**config.mk**
```make
export PLATFORM = ihp-sg13g2
export DESIGN_NAME = ysyx_22040931_pipe_stage
export DESIGN_NICKNAME = d
export VERILOG_FILES = /design/src/rtl/ysyx_22040931_pipe_stage_pkg.sv /design/src/rtl/ysyx_22040931_pipe_skid.sv /design/src/rtl/ysyx_22040931_pipe_stage.sv
export SDC_FILE = /design/constraint.sdc
export NUM_CORES = 1
export LEC_CHECK = 0
export BUFFER_PORTS_ARGS = -buffer_cell sg13g2_buf_1
export CORE_MARGIN = 24
export CORE_UTILIZATION = 30
export CTS_BUF_LIST = sg13g2_buf_4 sg13g2_buf_8
export DETAILED_ROUTE_END_ITERATION = 8
export PLACE_DENSITY_LB_ADDON = 0.3
export SYNTH_ARGS = -nofsm -noshare
export SYNTH_HDL_FRONTEND = slang
export SYNTH_HIERARCHICAL = 1
export SYNTH_SLANG_ARGS = --single-unit
```
**constraint.sdc**
```tcl
create_clock -name clock -period 2.9 [get_ports clock]
set_input_delay 0.87 -clock clock [delete_from_list [all_inputs] [get_ports clock]]
set_output_delay 0.87 -clock clock [all_outputs]
set_load 0.05 [all_outputs]
```
**src/rtl/ysyx_22040931_pipe_stage_pkg.sv**
```systemverilog
// Shared constants for the generic inter-stage pipeline register.
// Covers the NOP encoding, the skid-mode selectors and the skid FSM state encodings.
package ysyx_22040931_pipe_stage_pkg;

   localparam logic [31:0] NOP_INST = 32'h0000_0013;

   localparam int SKID_OFF = 0;
   localparam int SKID_ON  = 1;

   typedef logic [1:0] skidState_t;

   // State encoding doubles as the occupancy count.
   localparam skidState_t ST_EMPTY = 2'd0;
   localparam skidState_t ST_ONE   = 2'd1;
   localparam skidState_t ST_TWO   = 2'd2;

endpackage

```
**src/rtl/ysyx_22040931_pipe_skid.sv**
```systemverilog
// Two-entry skid buffer. The main entry drives the output and the skid entry catches overflow.
// ready_o is registered, which breaks the combinational ready chain between pipeline stages.
module ysyx_22040931_pipe_skid
   import ysyx_22040931_pipe_stage_pkg::*;
#(
   parameter int DATA_W = 64
) (
   input  logic              clock,
   input  logic              reset,
   input  logic              flush_i,
   input  logic              push_i,
   input  logic [DATA_W-1:0] data_i,
   input  logic              pop_i,
   output logic              valid_o,
   output logic [DATA_W-1:0] data_o,
   output logic [1:0]        occupancy_o,
   output logic              ready_o
);

   skidState_t        state_q, state_d;
   logic [DATA_W-1:0] main_q, main_d;
   logic [DATA_W-1:0] skid_q, skid_d;
   logic              ready_q;

   always_comb begin
      state_d = state_q;
      main_d  = main_q;
      skid_d  = skid_q;
      case (state_q)
         ST_EMPTY: begin
            if (push_i) begin
               main_d  = data_i;
               state_d = ST_ONE;
            end
         end
         ST_ONE: begin
            if (push_i && pop_i) begin
               main_d = data_i;
            end else if (push_i) begin
               skid_d  = data_i;
               state_d = ST_TWO;
            end else if (pop_i) begin
               state_d = ST_EMPTY;
            end
         end
         ST_TWO: begin
            // Upstream sees ready low here, so only a pop can happen.
            if (pop_i) begin
               main_d  = skid_q;
               state_d = ST_ONE;
            end
         end
         default: state_d = ST_EMPTY;
      endcase
      if (flush_i) begin
         state_d = ST_EMPTY;
      end
   end

   always_ff @(posedge clock) begin
      if (!reset) begin
         state_q <= ST_EMPTY;
         main_q  <= '0;
         skid_q  <= '0;
         ready_q <= 1'b1;
      end else begin
         state_q <= state_d;
         main_q  <= main_d;
         skid_q  <= skid_d;
         ready_q <= (state_d != ST_TWO);
      end
   end

   assign valid_o     = (state_q != ST_EMPTY);
   assign data_o      = main_q;
   assign occupancy_o = state_q;
   assign ready_o     = ready_q;

endmodule

```
**src/rtl/ysyx_22040931_pipe_stage.sv**
```systemverilog
// Generic pipeline register between core stages: valid/ready handshake with flush, stall and bubble
// injection, an optional two-entry skid buffer, and a saturating back-pressure counter.
module ysyx_22040931_pipe_stage
   import ysyx_22040931_pipe_stage_pkg::*;
#(
   parameter int              DATA_W    = 64,
   parameter int              SKID      = SKID_OFF,
   parameter logic [DATA_W-1:0] NOP_VAL = '0,
   parameter bit              NOP_VALID = 1'b1,
   parameter int              CNT_W     = 32
) (
   input  logic              clock,
   input  logic              reset,
   input  logic              flush_i,
   input  logic              stall_i,
   input  logic              nop_i,
   input  logic              in_valid_i,
   output logic              in_ready_o,
   input  logic [DATA_W-1:0] in_data_i,
   output logic              out_valid_o,
   input  logic              out_ready_i,
   output logic [DATA_W-1:0] out_data_o,
   output logic [1:0]        occupancy_o,
   output logic [CNT_W-1:0]  stall_cnt_o
);

   logic              coreReady;
   logic              coreValid;
   logic [DATA_W-1:0] coreData;
   logic [1:0]        coreOcc;
   logic              inFire;
   logic              outFire;
   logic              push;
   logic [DATA_W-1:0] pushData;
   logic [CNT_W-1:0]  cnt_q, cnt_d;

   // Stall masks both handshakes, so no fire can occur and the storage simply holds.
   assign in_ready_o  = reset & ~stall_i & coreReady;
   assign out_valid_o = ~stall_i & coreValid;
   assign out_data_o  = coreData;
   assign occupancy_o = coreOcc;

   assign inFire   = in_valid_i & in_ready_o;
   assign outFire  = out_valid_o & out_ready_i;
   assign push     = inFire & (~nop_i | NOP_VALID);
   assign pushData = nop_i ? NOP_VAL : in_data_i;

   generate
      if (SKID == SKID_ON) begin : g_skid
         ysyx_22040931_pipe_skid #(
            .DATA_W (DATA_W)
         ) u_skid (
            .clock       (clock),
            .reset       (reset),
            .flush_i     (flush_i),
            .push_i      (push),
            .data_i      (pushData),
            .pop_i       (outFire),
            .valid_o     (coreValid),
            .data_o      (coreData),
            .occupancy_o (coreOcc),
            .ready_o     (coreReady)
         );
      end else begin : g_single
         logic              valid_q, valid_d;
         logic [DATA_W-1:0] data_q, data_d;

         always_comb begin
            valid_d = valid_q;
            data_d  = data_q;
            if (flush_i) begin
               valid_d = 1'b0;
            end else if (push) begin
               valid_d = 1'b1;
               data_d  = pushData;
            end else if (outFire) begin
               valid_d = 1'b0;
            end
         end

         always_ff @(posedge clock) begin
            if (!reset) begin
               valid_q <= 1'b0;
               data_q  <= '0;
            end else begin
               valid_q <= valid_d;
               data_q  <= data_d;
            end
         end

         assign coreReady = ~valid_q | out_ready_i;
         assign coreValid = valid_q;
         assign coreData  = data_q;
         assign coreOcc   = {1'b0, valid_q};
      end
   endgenerate

   // Counter deliberately ignores flush so perf totals survive pipeline redirects.
   always_comb begin
      cnt_d = cnt_q;
      if ((stall_i || (out_valid_o && !out_ready_i)) && (cnt_q != {CNT_W{1'b1}})) begin
         cnt_d = cnt_q + CNT_W'(1);
      end
   end

   always_ff @(posedge clock) begin
      if (!reset) begin
         cnt_q <= '0;
      end else begin
         cnt_q <= cnt_d;
      end
   end

   assign stall_cnt_o = cnt_q;

endmodule
```
# After elaboration in Yosys (flattened, before gate mapping)
# Index checks and enable logic that the tools add are counted.
[op_classes] reduce_logical=7 bitwise=10 eq_ne=1 n_addsub=1 mux=3
[ops] op="$mux W64" n=1
[ops] op="$add A32 B1 Y32 const B" n=1
[ops] op="$ne A32 B32 Y1 const B" n=1
[ops] op="$and A1 B1 Y1" n=5
[ops] op="$not A1 Y1" n=4
[ops] op="$logic_and A1 B1 Y1" n=2
[ops] op="$mux W1" n=2
[ops] op="$reduce_and A2 Y1" n=1
[ops] op="$reduce_bool A2 Y1" n=1
[ops] op="$reduce_or A2 Y1" n=1
[ops] op="$logic_not A1 Y1" n=1
[ops] op="$logic_or A1 B1 Y1" n=1
[ops] op="$or A1 B1 Y1" n=1
[word_totals] wordCells=25 ff_bits=97 out_inout_bits=100

# Longest topological paths before layout
# Gate-level depths: netlist of the first run.
[logic_depth] word_depth=5 depth_mapped=9

# Worst setup path before layout of the first run
# OpenSTA, ideal clock, no wires.
[synth_timing] path_type="input-to-output" start="in reset" end="out in_ready_o" slack_ps=260 required_time_ps=2030 stages=5 path_buffers=3 t_arrival_ps=1770 path_cell_list="buf_1 > inv_1 > buf_1 > buf_1 > nor2_1"
[synth_via] elab_chain_len=2
[synth_rtl] item="start, declared" line_no="ysyx_22040931_pipe_stage.sv:13" rtl="input logic reset,"
[synth_rtl] item="$and A1 B1 Y1 (2 in a row)" line_no="ysyx_22040931_pipe_stage.sv:38" rtl="assign in_ready_o = reset & ~stall_i & coreReady;"
[synth_rtl] item="end, declared" line_no="ysyx_22040931_pipe_stage.sv:18" rtl="output logic in_ready_o,"
# No other way between the ends.

# Worst setup path in the final report of the first run
[layout_timing] start="in stall_i" end="out in_ready_o"
[layout_via] elab_chain_len=3
[layout_rtl] item="start, declared" line_no="ysyx_22040931_pipe_stage.sv:15" rtl="input logic stall_i,"
[layout_rtl] item="$not A1 Y1" line_no="ysyx_22040931_pipe_stage.sv:38"
[layout_rtl] item="$and A1 B1 Y1 (2 in a row)" line_no="ysyx_22040931_pipe_stage.sv:38"
# No other way between the ends.

==> summary.md, run 1 <==
The flow ran to the end, but the final reports show violations. The checks that failed: fanout limit. The number of iterations in the first detailed-routing pass is 4. TritonCTS built the clock tree. At the pin with the least slew margin, the transition time is 0.403 ns. The Yosys step of the flow raised 3 warnings. The analysis attributes to cell leakage a power of 1090 nW. For the total core area, the log shows 28400 µm².

Across the run, the number of max-cap violations was 0. Measured against its own limit, the worst slew margin works out to 83.9%. The worst-case IR drop observed on VDD is 3280 µV.

The tools report the final core utilization as 39.7%. The largest incremental delay on the critical path is 0.12 ns, and the register area share after synthesis is 54.0%. STA puts the critical path data required time at 2.03 ns. The count of port buffers added during placement is 169.

Buffers inserted during clock tree synthesis total 17. CTS saw 97 sinks. The number of gates resized after CTS is 0, and the number of placement rows is 44. For the number of buffers on the longest clock path, the log shows 2. The count of state elements after synthesis was 97; the number of distinct library cells after synthesis was 33. The sum of negative setup slack is 0 ns. The routed design could run at a clock period as short as 2.24 ns. Pin placement for this block handled 171 I/O pins.

The initial antenna violation count is 0. The cell family contributing the most delay on the critical path is buffers and inverters. The wire length on Metal3 was 10000 µm; the fraction of the cycle the final worst path needs was 77.3%. In the final layout, the share of cells above drive strength 1 is 2.97%. For this run, design rule violations remaining after detail routing come to 0. The maximum clock rate is 0.446 GHz, and the die boundary height is 219 µm. Among all flip-flop cells after synthesis, the most frequent one is sg13g2_dfrbpq_1.

Global routing finished with a remaining overflow of 0. Walking the worst path, the cells encountered are buf_1, inv_1, nand2_2, nor2_1, buf_8. In the detailed route, the total length drawn on Metal4 is 183 µm. Entering global routing, the biggest net connects 17 pins. The run gives 16800 µm as the estimated wirelength of the detail-placed design. The finished cells cover 11300 µm². The clock arrives with 0.00527 ns of skew. The tools report the type of destination of the critical path as a primary output. In this run the remaining antenna-violating nets after routing total 0.

The worst hold path belongs to the class reg2reg. The H-tree generated during clock tree synthesis spans 4 levels. In this run, post-CTS hold repair placed 0 buffers.

The number of global-route vias before repair was 4682; the synthesized area was 8810 µm². The floorplan step defined a die boundary enclosing 48100 µm². The first-pass GRT wire length is 30700 µm. The startpoint class of the critical path was an input pin. For the total count of hold-check failures in the final report, the log shows 0. The power per cell area works out to 245 nW/µm².

The run gives 4419 as the number of vias in the routed layout. The number of buffers and inverters on the critical path is 3. Once placement finished, the instance area stood at 10800 µm². The largest individual stage delay along the critical path comes from the cell sg13g2_inv_1. For the number of slew-limit violations in the final report, the log shows 0. Clock-pin slew was measured on the worst setup and hold paths at 0.03 ns. In the final routing, the length of wire on Metal2 measures 10200 µm. CTS placed an instance of sg13g2_buf_8 at the clock tree root. The run gives 20400 µm as the final routed wirelength across all metal layers.

Well-tap cell count: 0. At the worst endpoint, the arrival time is 1.37 ns. The tools report the number of nets in the layout as 934.

The run gives 5.67% as the global-route usage over all layers. Setup violations remaining at the end of the flow were counted as 0. In this run the post-CTS setup repair buffer count came out at 0. The detailed router finished its first iteration with 135 violations.

After technology mapping, the gate count stands at 572. The die width was 219 µm. Routability-driven placement finished with a final weighted congestion of 0.582. The setup path with the least slack is of type in2out. Clock latency on the worst-skew pair, taken at its later pin, is 0.24 ns. The post-detailed-route via-to-cell ratio is 5.04, and the average wire per standard cell is 23.3 µm. The run gives 1 as the max-fanout violation count.

The maximum fanout count along the critical path was 7; the synthesized area divided by synthesized cell count was 15.4 µm². For the count of antenna diodes in the layout, the log shows 0. Setup repair after global routing left no endpoint under its margin.

From synthesis to final layout, the design area changed by 28.0%. For this configuration, the core starts out at a cell density of 31.0%. The worst register-to-register path has a setup slack of 1.30 ns.
## worst reg2reg max path: stages (launching register included)
cell and delay [ns]:
sg13g2_dfrbpq_1 0.25, sg13g2_nand4_1 0.30, sg13g2_nor2_2 0.23, sg13g2_nand4_1 0.31
sg13g2_nor4_1 0.20, sg13g2_mux2_1 0.20
## flip-flops by register name, summed over array words and instances, names as in the netlist
name / count
coreValid: 1
out_data_o: 64
stall_cnt_o: 32
## Yosys cell counts, types with 2 or more instances
cell / count / share of area (%)
sg13g2_a21oi_1: 84 / 8.7
sg13g2_and2_1: 9 / 0.93
sg13g2_and3_1: 4 / 0.58
sg13g2_and4_1: 3 / 0.49
sg13g2_buf_1: 35 / 2.9
sg13g2_buf_2: 8 / 0.82
sg13g2_dfrbpq_1: 97 / 54
sg13g2_inv_1: 72 / 4.4
sg13g2_mux2_1: 8 / 1.6
sg13g2_nand2_1: 12 / 0.99
sg13g2_nand2b_1: 2 / 0.21
sg13g2_nand3_1: 8 / 0.82
sg13g2_nand4_1: 10 / 1.2
sg13g2_nor2_1: 84 / 6.9
sg13g2_nor2b_1: 4 / 0.41
sg13g2_nor3_1: 75 / 7.7
sg13g2_nor4_1: 7 / 0.87
sg13g2_o21ai_1: 17 / 1.8
sg13g2_or2_1: 2 / 0.21
sg13g2_or3_1: 15 / 2.2
sg13g2_or4_1: 4 / 0.66
## power by group
group	internal (mW)	switching (mW)	total, mW
logic	0.0390	0.0985	0.138
clock network	0.443	0.352	0.796
registers	1.83	0.00525	1.83
## cells in the final DEF (no fill, tap or decap), types with 9 or more instances in the layout
master,instances
sg13g2_buf_1,215
sg13g2_dfrbpq_1,97
sg13g2_tiehi,97
sg13g2_inv_1,87
sg13g2_nor2_1,84
sg13g2_a21oi_1,84
sg13g2_nor3_1,75
sg13g2_buf_8,18
sg13g2_o21ai_1,17
sg13g2_or3_1,15
sg13g2_nand2_1,12
sg13g2_nand4_1,10
sg13g2_and2_1,9
## logic make-up (layout without fill, tap and decap cells)
kind of cell           after synthesis  after routing  synth area share, %
buffers and inverters              115            323                 8.16
AND/OR/NAND/NOR                    245            245                 25.1
multiplexers                         8              8                 1.65
XOR/XNOR                             1              1                0.165
flip-flops                          97             97                 54.0
AO/OA/AOI/OAI                      104            104                 10.8
other                                2             98                0.165
## worst paths after layout
kind / from / end / depth (start not counted)
setup / recovery: stall_i / in_ready_o / 5
hold / removal: out_data_o[7] / out_data_o[7] / 2
setup reg to reg: stall_cnt_o[3] / stall_cnt_o[21] / 5
hold reg to reg: out_data_o[7] / out_data_o[7] / 2
## per-stage QoR
stage	worst slack [ns]	power (mW)	hold WS, ns	std cells
global placement	0.639	1.99	0.293	844
CTS	0.634	2.79	0.305	876
detailed placement	0.636	1.99	0.296	844
finish	0.657	2.76	0.302	876
global route	0.588	2.86	0.320	876
floorplan	0.260	1.93	0.298	668
## per-layer routing
metal   share of wire (%)  track usage, %
Metal3                 49            10.1
Metal5              0.059               0
Metal4               0.90          0.0641
Metal2                 50            12.7
## area by class of cell
type / count / area, µm²
fillers: 1868 / 17100
tie cells: 98 / 711
clock inverters: 15 / 81.6
flip-flops and latches: 97 / 4750
multi-input cells: 358 / 3320
repair buffers: 219 / 1610
inverters: 72 / 392
clock buffers: 17 / 401
(Power assumes the default switching activity.)
==> inputs of run 2 (changes only) <==
==> constraint.sdc (replaced) <==
create_clock -name clock -period 1.9 [get_ports clock]
set_input_delay 0.57 -clock clock [delete_from_list [all_inputs] [get_ports clock]]
set_output_delay 0.57 -clock clock [all_outputs]
set_load 0.05 [all_outputs]
==> run 2 against run 1 <==
  * The flow still finishes with violations (fanout limit)
  * Total power rose by 53%
  * Critical path depth did not move
  * Clock skew rose by 0.0029 ns
==> summary.md, run 2 (synthesis gave the netlist of run 1 again) <==
The run finished, with violations left. Violated checks: fanout limit (unchanged). The post-detailed-route via-to-cell ratio was 5.00 (was 5.04); the number of cells in the finished layout apart from fillers was 889 (was 876).

The total instance count after detailed placement is 857 (was 844), and the number of placement rows is 44 (unchanged). The run gives 0.24 ns (about the same) as the latest clock arrival within the worst-skew pair. The sum of negative setup slack is 0 ns (unchanged). Setup repair after global routing left no endpoint under its margin. The tools report the max-fanout violation count as 1 (unchanged). The tools report the number of nets in the layout as 947 (was 934).

The worst-case clock skew was 0.00814 ns (was 0.00527 ns); the first-pass GRT wire length was 31900 µm (was 30700 µm). The total count of hold-check failures in the final report is 0 (unchanged). The flip-flop count of the largest register, all copies and words added was 64 (unchanged). The critical path class is in2out (unchanged).

The average wire per standard cell was 23.5 µm (was 23.3 µm); the area of the die was 48100 µm² (unchanged). The worst min-delay path category was reg2reg (unchanged). Remaining routing DRC violations: 0 (unchanged). The logs give 0 (unchanged) for the setup-violating endpoint count in the final report and 28400 µm² (unchanged) for the total core area.

The global route total overflow was 0 (unchanged); the die width was 219 µm (unchanged). The Metal2 layer wirelength in the final routing was 11000 µm (was 10200 µm); the largest net degree at the start of global routing was 17 (unchanged). The logs give 151 µm (was 183 µm) for the total Metal4 wirelength after detailed routing and 0.569 (was 0.582) for the final weighted congestion in routability-driven placement. The effective utilization at floorplan was 31.0% (unchanged); the initial antenna violation count was 0 (unchanged). The data required time of the worst path came out at 1.33 ns (was 2.03 ns). The number of violations of the max-capacitance limit is 0 (unchanged). For the number of slew-limit violations in the final report, the log shows 0 (unchanged).

The layout overhead on the synthesized area works out to 29.4% (was 28.0%). The actual transition at the worst max-transition pin is 0.421 ns (was 0.403 ns), and the overall power after layout is 4.22 mW (was 2.76 mW). Remaining number of nets flagged by the antenna check after routing: 0 (unchanged).

The die boundary height came out at 219 µm (unchanged). The maximum clock rate was 0.596 GHz; the final core utilization was 40.1% (was 39.7%). The power per cell area came out at 370 nW/µm² (was 245 nW/µm²). Cell chosen for the clock root: sg13g2_buf_8 (unchanged).

I/O pin total: 171 (unchanged). TritonCTS built the clock tree. For the static leakage, the log shows 1100 nW (was 1090 nW). Type of destination of the critical path: a primary output (unchanged).

Commonest cells after routing, fill and taps aside: 226 x sg13g2_buf_1, 97 x sg13g2_dfrbpq_1, 97 x sg13g2_tiehi, 87 x sg13g2_inv_1, 84 x sg13g2_a21oi_1 (was 215 x sg13g2_buf_1, 97 x sg13g2_dfrbpq_1, 97 x sg13g2_tiehi, 87 x sg13g2_inv_1). For the well-tap cell count, the log shows 0 (unchanged). The total CTS buffers is 17 (unchanged). Post-detailed-placement cell area: 10900 µm² (was 10800 µm²). The fraction of the cycle the final worst path needs works out to 88.3%. The wire length on Metal3 is 9740 µm (was 10000 µm), and the number of buffers on the longest clock path is 2 (unchanged). The tools report the number of gates resized after CTS as 0 (unchanged). The number of iterations in the first detailed-routing pass is 4 (unchanged), and the number of global-route vias before repair is 4668 (was 4682). The worst-case setup margin in the final layout came out at 0.221 ns (was 0.657 ns).

The clock-pin slew of the registers on the worst-case setup and hold paths was 0.03 ns (about the same). The tools report the startpoint class of the critical path as an input pin (unchanged). The number of vias in the routed layout was 4449 (was 4419); the count of antenna diodes in the layout was 0 (unchanged). Global-route usage over all layers: 5.89% (was 5.67%). The placement-stage worst setup slack is 0.0704 ns (was 0.636 ns), and the estimated wirelength of the detail-placed design is 17500 µm (was 16800 µm).

The final routed wirelength across all metal layers is 20900 µm (was 20400 µm). The number of setup buffers added after CTS was 0 (unchanged). Total of hold buffers inserted after clock tree synthesis: 0 (unchanged). The peak supply drop was 4000 µV (was 3280 µV); the max-slew headroom at the worst pin was 83.2% (was 83.9%). The smallest hold slack was 0.300 ns (was 0.302 ns); the clock net sink count was 97 (unchanged).

The arrival time reported for the critical path endpoint was 1.11 ns (was 1.37 ns). The maximum fanout count along the critical path was 7 (unchanged); the share of final-layout standard cells stronger than drive strength 1 was 3.26% (was 2.97%). The run gives 11400 µm² (was 11300 µm²) as the post-layout instance area. After layout, the minimum clock period comes to 1.68 ns.

The initial detailed-routing violation count was 204 (was 135). The number of fill cells is 1832 (was 1868), and the deepest level of the CTS H-tree is 4 (unchanged). Count of port buffers added during placement: 169 (unchanged). The most common cell after layout, fill and taps aside was sg13g2_buf_1 (unchanged).
## run 2: cell count changes in the layout (fill, tap and decap cells not counted), sizes merged
cell and change:
buf +13
## run 2: final timing paths
kind / endpoint / from / cells after the start / slack [ns]
min: out_data_o[63] / out_data_o[63] / 2 / 0.30
min reg2reg: out_data_o[63] / out_data_o[63] / 2 / 0.30
max: in_ready_o / stall_i / 5 / 0.22
max reg2reg: stall_cnt_o[7] / stall_cnt_o[3] / 6 / 0.37
## run 2: layout make-up
type | count | area (µm²) | area share (%)
clock buffer | 17 | 401 | 3.52
clock inverter | 15 | 81.6 | 0.717
inverter | 72 | 392 | 3.44
multi-input combinational | 358 | 3330 | 29.2
sequential | 97 | 4750 | 41.7
tie | 98 | 711 | 6.24
timing repair buffer | 232 | 1730 | 15.2
## run 2: power breakdown
part / internal (mW) / switching, mW
Combinational: 0.0634 / 0.152
Sequential: 2.79 / 0.00853
Clock: 0.676 / 0.533
Total: 3.53 / 0.694
## run 2: routing by layer
layer	vias to the layer above	share of wire (%)	GRT usage, %
Metal3	37	47	9.91
Metal1	2506	-	-
Metal2	1906	53	14.1
Metal4	0	0.72	0
Metal5	-	0	0
## run 2: worst max-delay path, stage by stage
cell,delay [ns]
sg13g2_buf_1,0.08
sg13g2_inv_1,0.13
sg13g2_nand2_2,0.10
sg13g2_nor2_2,0.11
sg13g2_buf_8,0.12
==> inputs of run 3 (changes only) <==
--- a/config.mk
+++ b/config.mk
@@ -6,7 +6,6 @@
 export NUM_CORES = 1
 export LEC_CHECK = 0
 export BUFFER_PORTS_ARGS = -buffer_cell sg13g2_buf_1
-export CORE_MARGIN = 24
 export CORE_UTILIZATION = 30
 export CTS_BUF_LIST = sg13g2_buf_4 sg13g2_buf_8
 export DETAILED_ROUTE_END_ITERATION = 8
==> run 3 against run 2 <==
  * The flow still finishes with violations (fanout limit)
  * Clock power hardly changed
  * Largest power group unchanged
  * Worst setup slack better by 0.021 ns
  * Count of clock-buffer cells in the layout unchanged
  * Critical path depth stayed put
==> summary.md, run 3 (synthesis gave the netlist of run 1 again) <==
The sum of negative setup slack is 0 ns (unchanged), and the total of hold buffers inserted after clock tree synthesis is 0 (unchanged). The number of cell instances on the worst register-to-register path was 6 (unchanged); the first-pass GRT wire length was 30600 µm (was 31900 µm). Startpoint class of the critical path: an input pin (unchanged). The clock net sink count was 97 (unchanged). The tools report the worst hold path startpoint as out_data_o[58] (was out_data_o[63]). The most common cell after layout, fill and taps aside was sg13g2_buf_1 (unchanged). The flip-flop count of the largest register, all copies and words added is 64 (unchanged), and the total count of hold-check failures in the final report is 0 (unchanged).

Commonest cells after routing, fill and taps aside: 216 x sg13g2_buf_1, 97 x sg13g2_dfrbpq_1, 97 x sg13g2_tiehi, 87 x sg13g2_inv_1, 84 x sg13g2_a21oi_1 (was 226 x sg13g2_buf_1, 97 x sg13g2_dfrbpq_1, 97 x sg13g2_tiehi, 87 x sg13g2_inv_1, 84 x sg13g2_a21oi_1). The final routed wirelength across all metal layers is 19800 µm (was 20900 µm). Worst min-delay path category: reg2reg (unchanged).

For the global route total overflow, the log shows 0 (unchanged). The run gives 4699 (was 4668) as the number of global-route vias before repair. The worst hold path stage count was 2 (unchanged); the number of setup buffers added after CTS was 0 (unchanged). The layout overhead on the synthesized area is 29.0% (was 29.4%).

Average wire per standard cell: 22.5 µm (was 23.5 µm). The logs give 0 (unchanged) for the number of gates resized after CTS and 0.242 ns (was 0.221 ns) for the worst-case setup margin in the final layout. The run gives 5970 µV (was 4000 µV) as the peak supply drop. The maximum fanout count along the critical path came out at 7 (unchanged). The well-tap cell count is 0 (unchanged), and the largest incremental delay on the critical path is 0.13 ns (about the same). The setup-violating endpoint count in the final report is 0 (unchanged).

The post-detailed-route via-to-cell ratio was 5.07 (was 5.00). The logs give 17 (unchanged) for the largest net degree at the start of global routing and 851 (was 857) for the total instance count after detailed placement. The number of iterations in the first detailed-routing pass came out at 4 (unchanged). Total CTS buffers: 17 (unchanged).

Critical path class: in2out (unchanged). Max-slew headroom at the worst pin: 85.7% (was 83.2%). The number of buffers on the longest clock path came out at 2 (unchanged). The run finished, with violations left. The total core area came out at 28400 µm² (unchanged). The run gives 883 (was 889) as the number of cells in the finished layout apart from fillers. For the effective utilization at floorplan, the log shows 31.0% (unchanged). For the arrival time reported for the critical path endpoint, the log shows 1.09 ns (was 1.11 ns).

The power per cell area is 373 nW/µm² (was 370 nW/µm²), and the worst-case clock skew is 0.00543 ns (was 0.00814 ns). The tools report the number of violations of the max-capacitance limit as 0 (unchanged). The die boundary height is 206 µm (was 219 µm).

The maximum clock rate came out at 0.603 GHz (was 0.596 GHz). The remaining number of nets flagged by the antenna check after routing came out at 0 (unchanged). The I/O pin total is 171 (unchanged). The final weighted congestion in routability-driven placement came out at 0.504 (was 0.569). The tools report the initial detailed-routing violation count as 167 (was 204).

For the initial antenna violation count, the log shows 0 (unchanged). The tools report the worst-case hold path end point as out_data_o[58] (was out_data_o[63]). The fraction of the cycle the final worst path needs is 87.2% (was 88.3%).

The max-fanout violation count was 1 (unchanged). The remaining routing DRC violations is 0 (unchanged), and the clock-pin slew of the registers on the worst-case setup and hold paths is 0.03 ns (about the same). Violated checks: fanout limit (unchanged).

The static leakage is 1090 nW (was 1100 nW), and the die width is 206 µm (was 219 µm). The slowest cell on the critical path is sg13g2_inv_1 (unchanged). For the count of antenna diodes in the layout, the log shows 0 (unchanged).

The data required time of the worst path is 1.33 ns (about the same). The count of port buffers added during placement works out to 169 (unchanged). The tools report the global-route usage over all layers as 6.27% (was 5.89%). The estimated wirelength of the detail-placed design was 16000 µm (was 17500 µm); the actual transition at the worst max-transition pin was 0.359 ns (was 0.421 ns).

Endpoint of the most critical register-to-register path: stall_cnt_o[6] (was stall_cnt_o[7]). The tools report the placement-stage worst setup slack as 0.191 ns (was 0.0704 ns). The tools report the deepest level of the CTS H-tree as 4 (unchanged). The area of the die came out at 42600 µm² (was 48100 µm²).

The tools report the number of placement rows as 44 (unchanged). Setup repair after global routing left no endpoint under its margin. TritonCTS built the clock tree.

The cell family contributing the most delay on the critical path was buffers and inverters (unchanged). Number of slew-limit violations in the final report: 0 (unchanged). The number of nets in the layout came out at 941 (was 947).

The clock period minus final worst setup slack works out to 1.66 ns (was 1.68 ns). Cell chosen for the clock root: sg13g2_buf_8 (unchanged). The run gives 4480 (was 4449) as the number of vias in the routed layout.

CP cell instances: buf_1, inv_1, nand2_2, nor2_2, buf_8 (unchanged). For the register-to-register setup slack, the log shows 0.32 ns (was 0.37 ns). For the latest clock arrival within the worst-skew pair, the log shows 0.24 ns (about the same). The startpoint of the worst register-to-register path is stall_cnt_o[3] (unchanged).

The share of final-layout standard cells stronger than drive strength 1 was 3.74% (was 3.26%). Type of destination of the critical path: a primary output (unchanged). Buffering stage count on the worst path with inverters included: 3 (unchanged).
-- run 3: cell type report --
type                    count  area, µm²
clock inverters            15       81.6
tie cells                  98        711
repair buffers            226       1700
inverters                  72        392
fillers                  1870      17100
clock buffers              17        401
flip-flops and latches     97       4750
multi-input cells         358       3330
-- run 3: report_power, final --
part	total (mW)	internal [mW]	switching, mW
sequential	2.79	2.79	0.00805
combinational	0.216	0.0638	0.152
clock	1.23	0.676	0.550
-- run 3: worst max-delay path by stage --
| stage | start | to | slack, ns | cells after the start |
|---|---|---|---|---|
| after CTS | stall_i | in_ready_o | 0.21 | 5 |
| after global placement | stall_i | in_ready_o | 0.23 | 5 |
| after detailed placement | out_ready_i | stall_cnt_o[16] | 0.19 | 7 |
| after global routing | stall_cnt_o[3] | stall_cnt_o[6] | 0.16 | 6 |
| after floorplan | reset | in_ready_o | 0.04 | 5 |
| final | stall_i | in_ready_o | 0.24 | 5 |
-- run 3: worst register-to-register path: cells and delay by family, from the launching register on --
family,cells,stage delay [ns]
and+or+nand+nor,4,0.95
AOI/OAI and AO/OA,1,0.06
DFF,1,0.25
buffers and inverters,1,0.19
-- run 3: per-stage QoR --
stage | util (%) | hold slack [ns] | total power [mW] | cell area, µm²
final | 40.0 | 0.299 | 4.24 | 11400
after global routing | 40.0 | 0.317 | 4.39 | 11400
after detailed placement | 38.3 | 0.296 | 3.04 | 10900
after global placement | 38.3 | 0.292 | 3.04 | 10900
after CTS | 40.0 | 0.304 | 4.29 | 11400
after floorplan | - | 0.298 | 2.95 | 9510
-- run 3: metal layers --
metal	vias to the layer above	routed length, µm	GRT usage (%)
Metal5	-	11	0
Metal1	2487	-	-
Metal2	1945	10200	14.9
Metal4	2	163	0
Metal3	46	9450	10.6
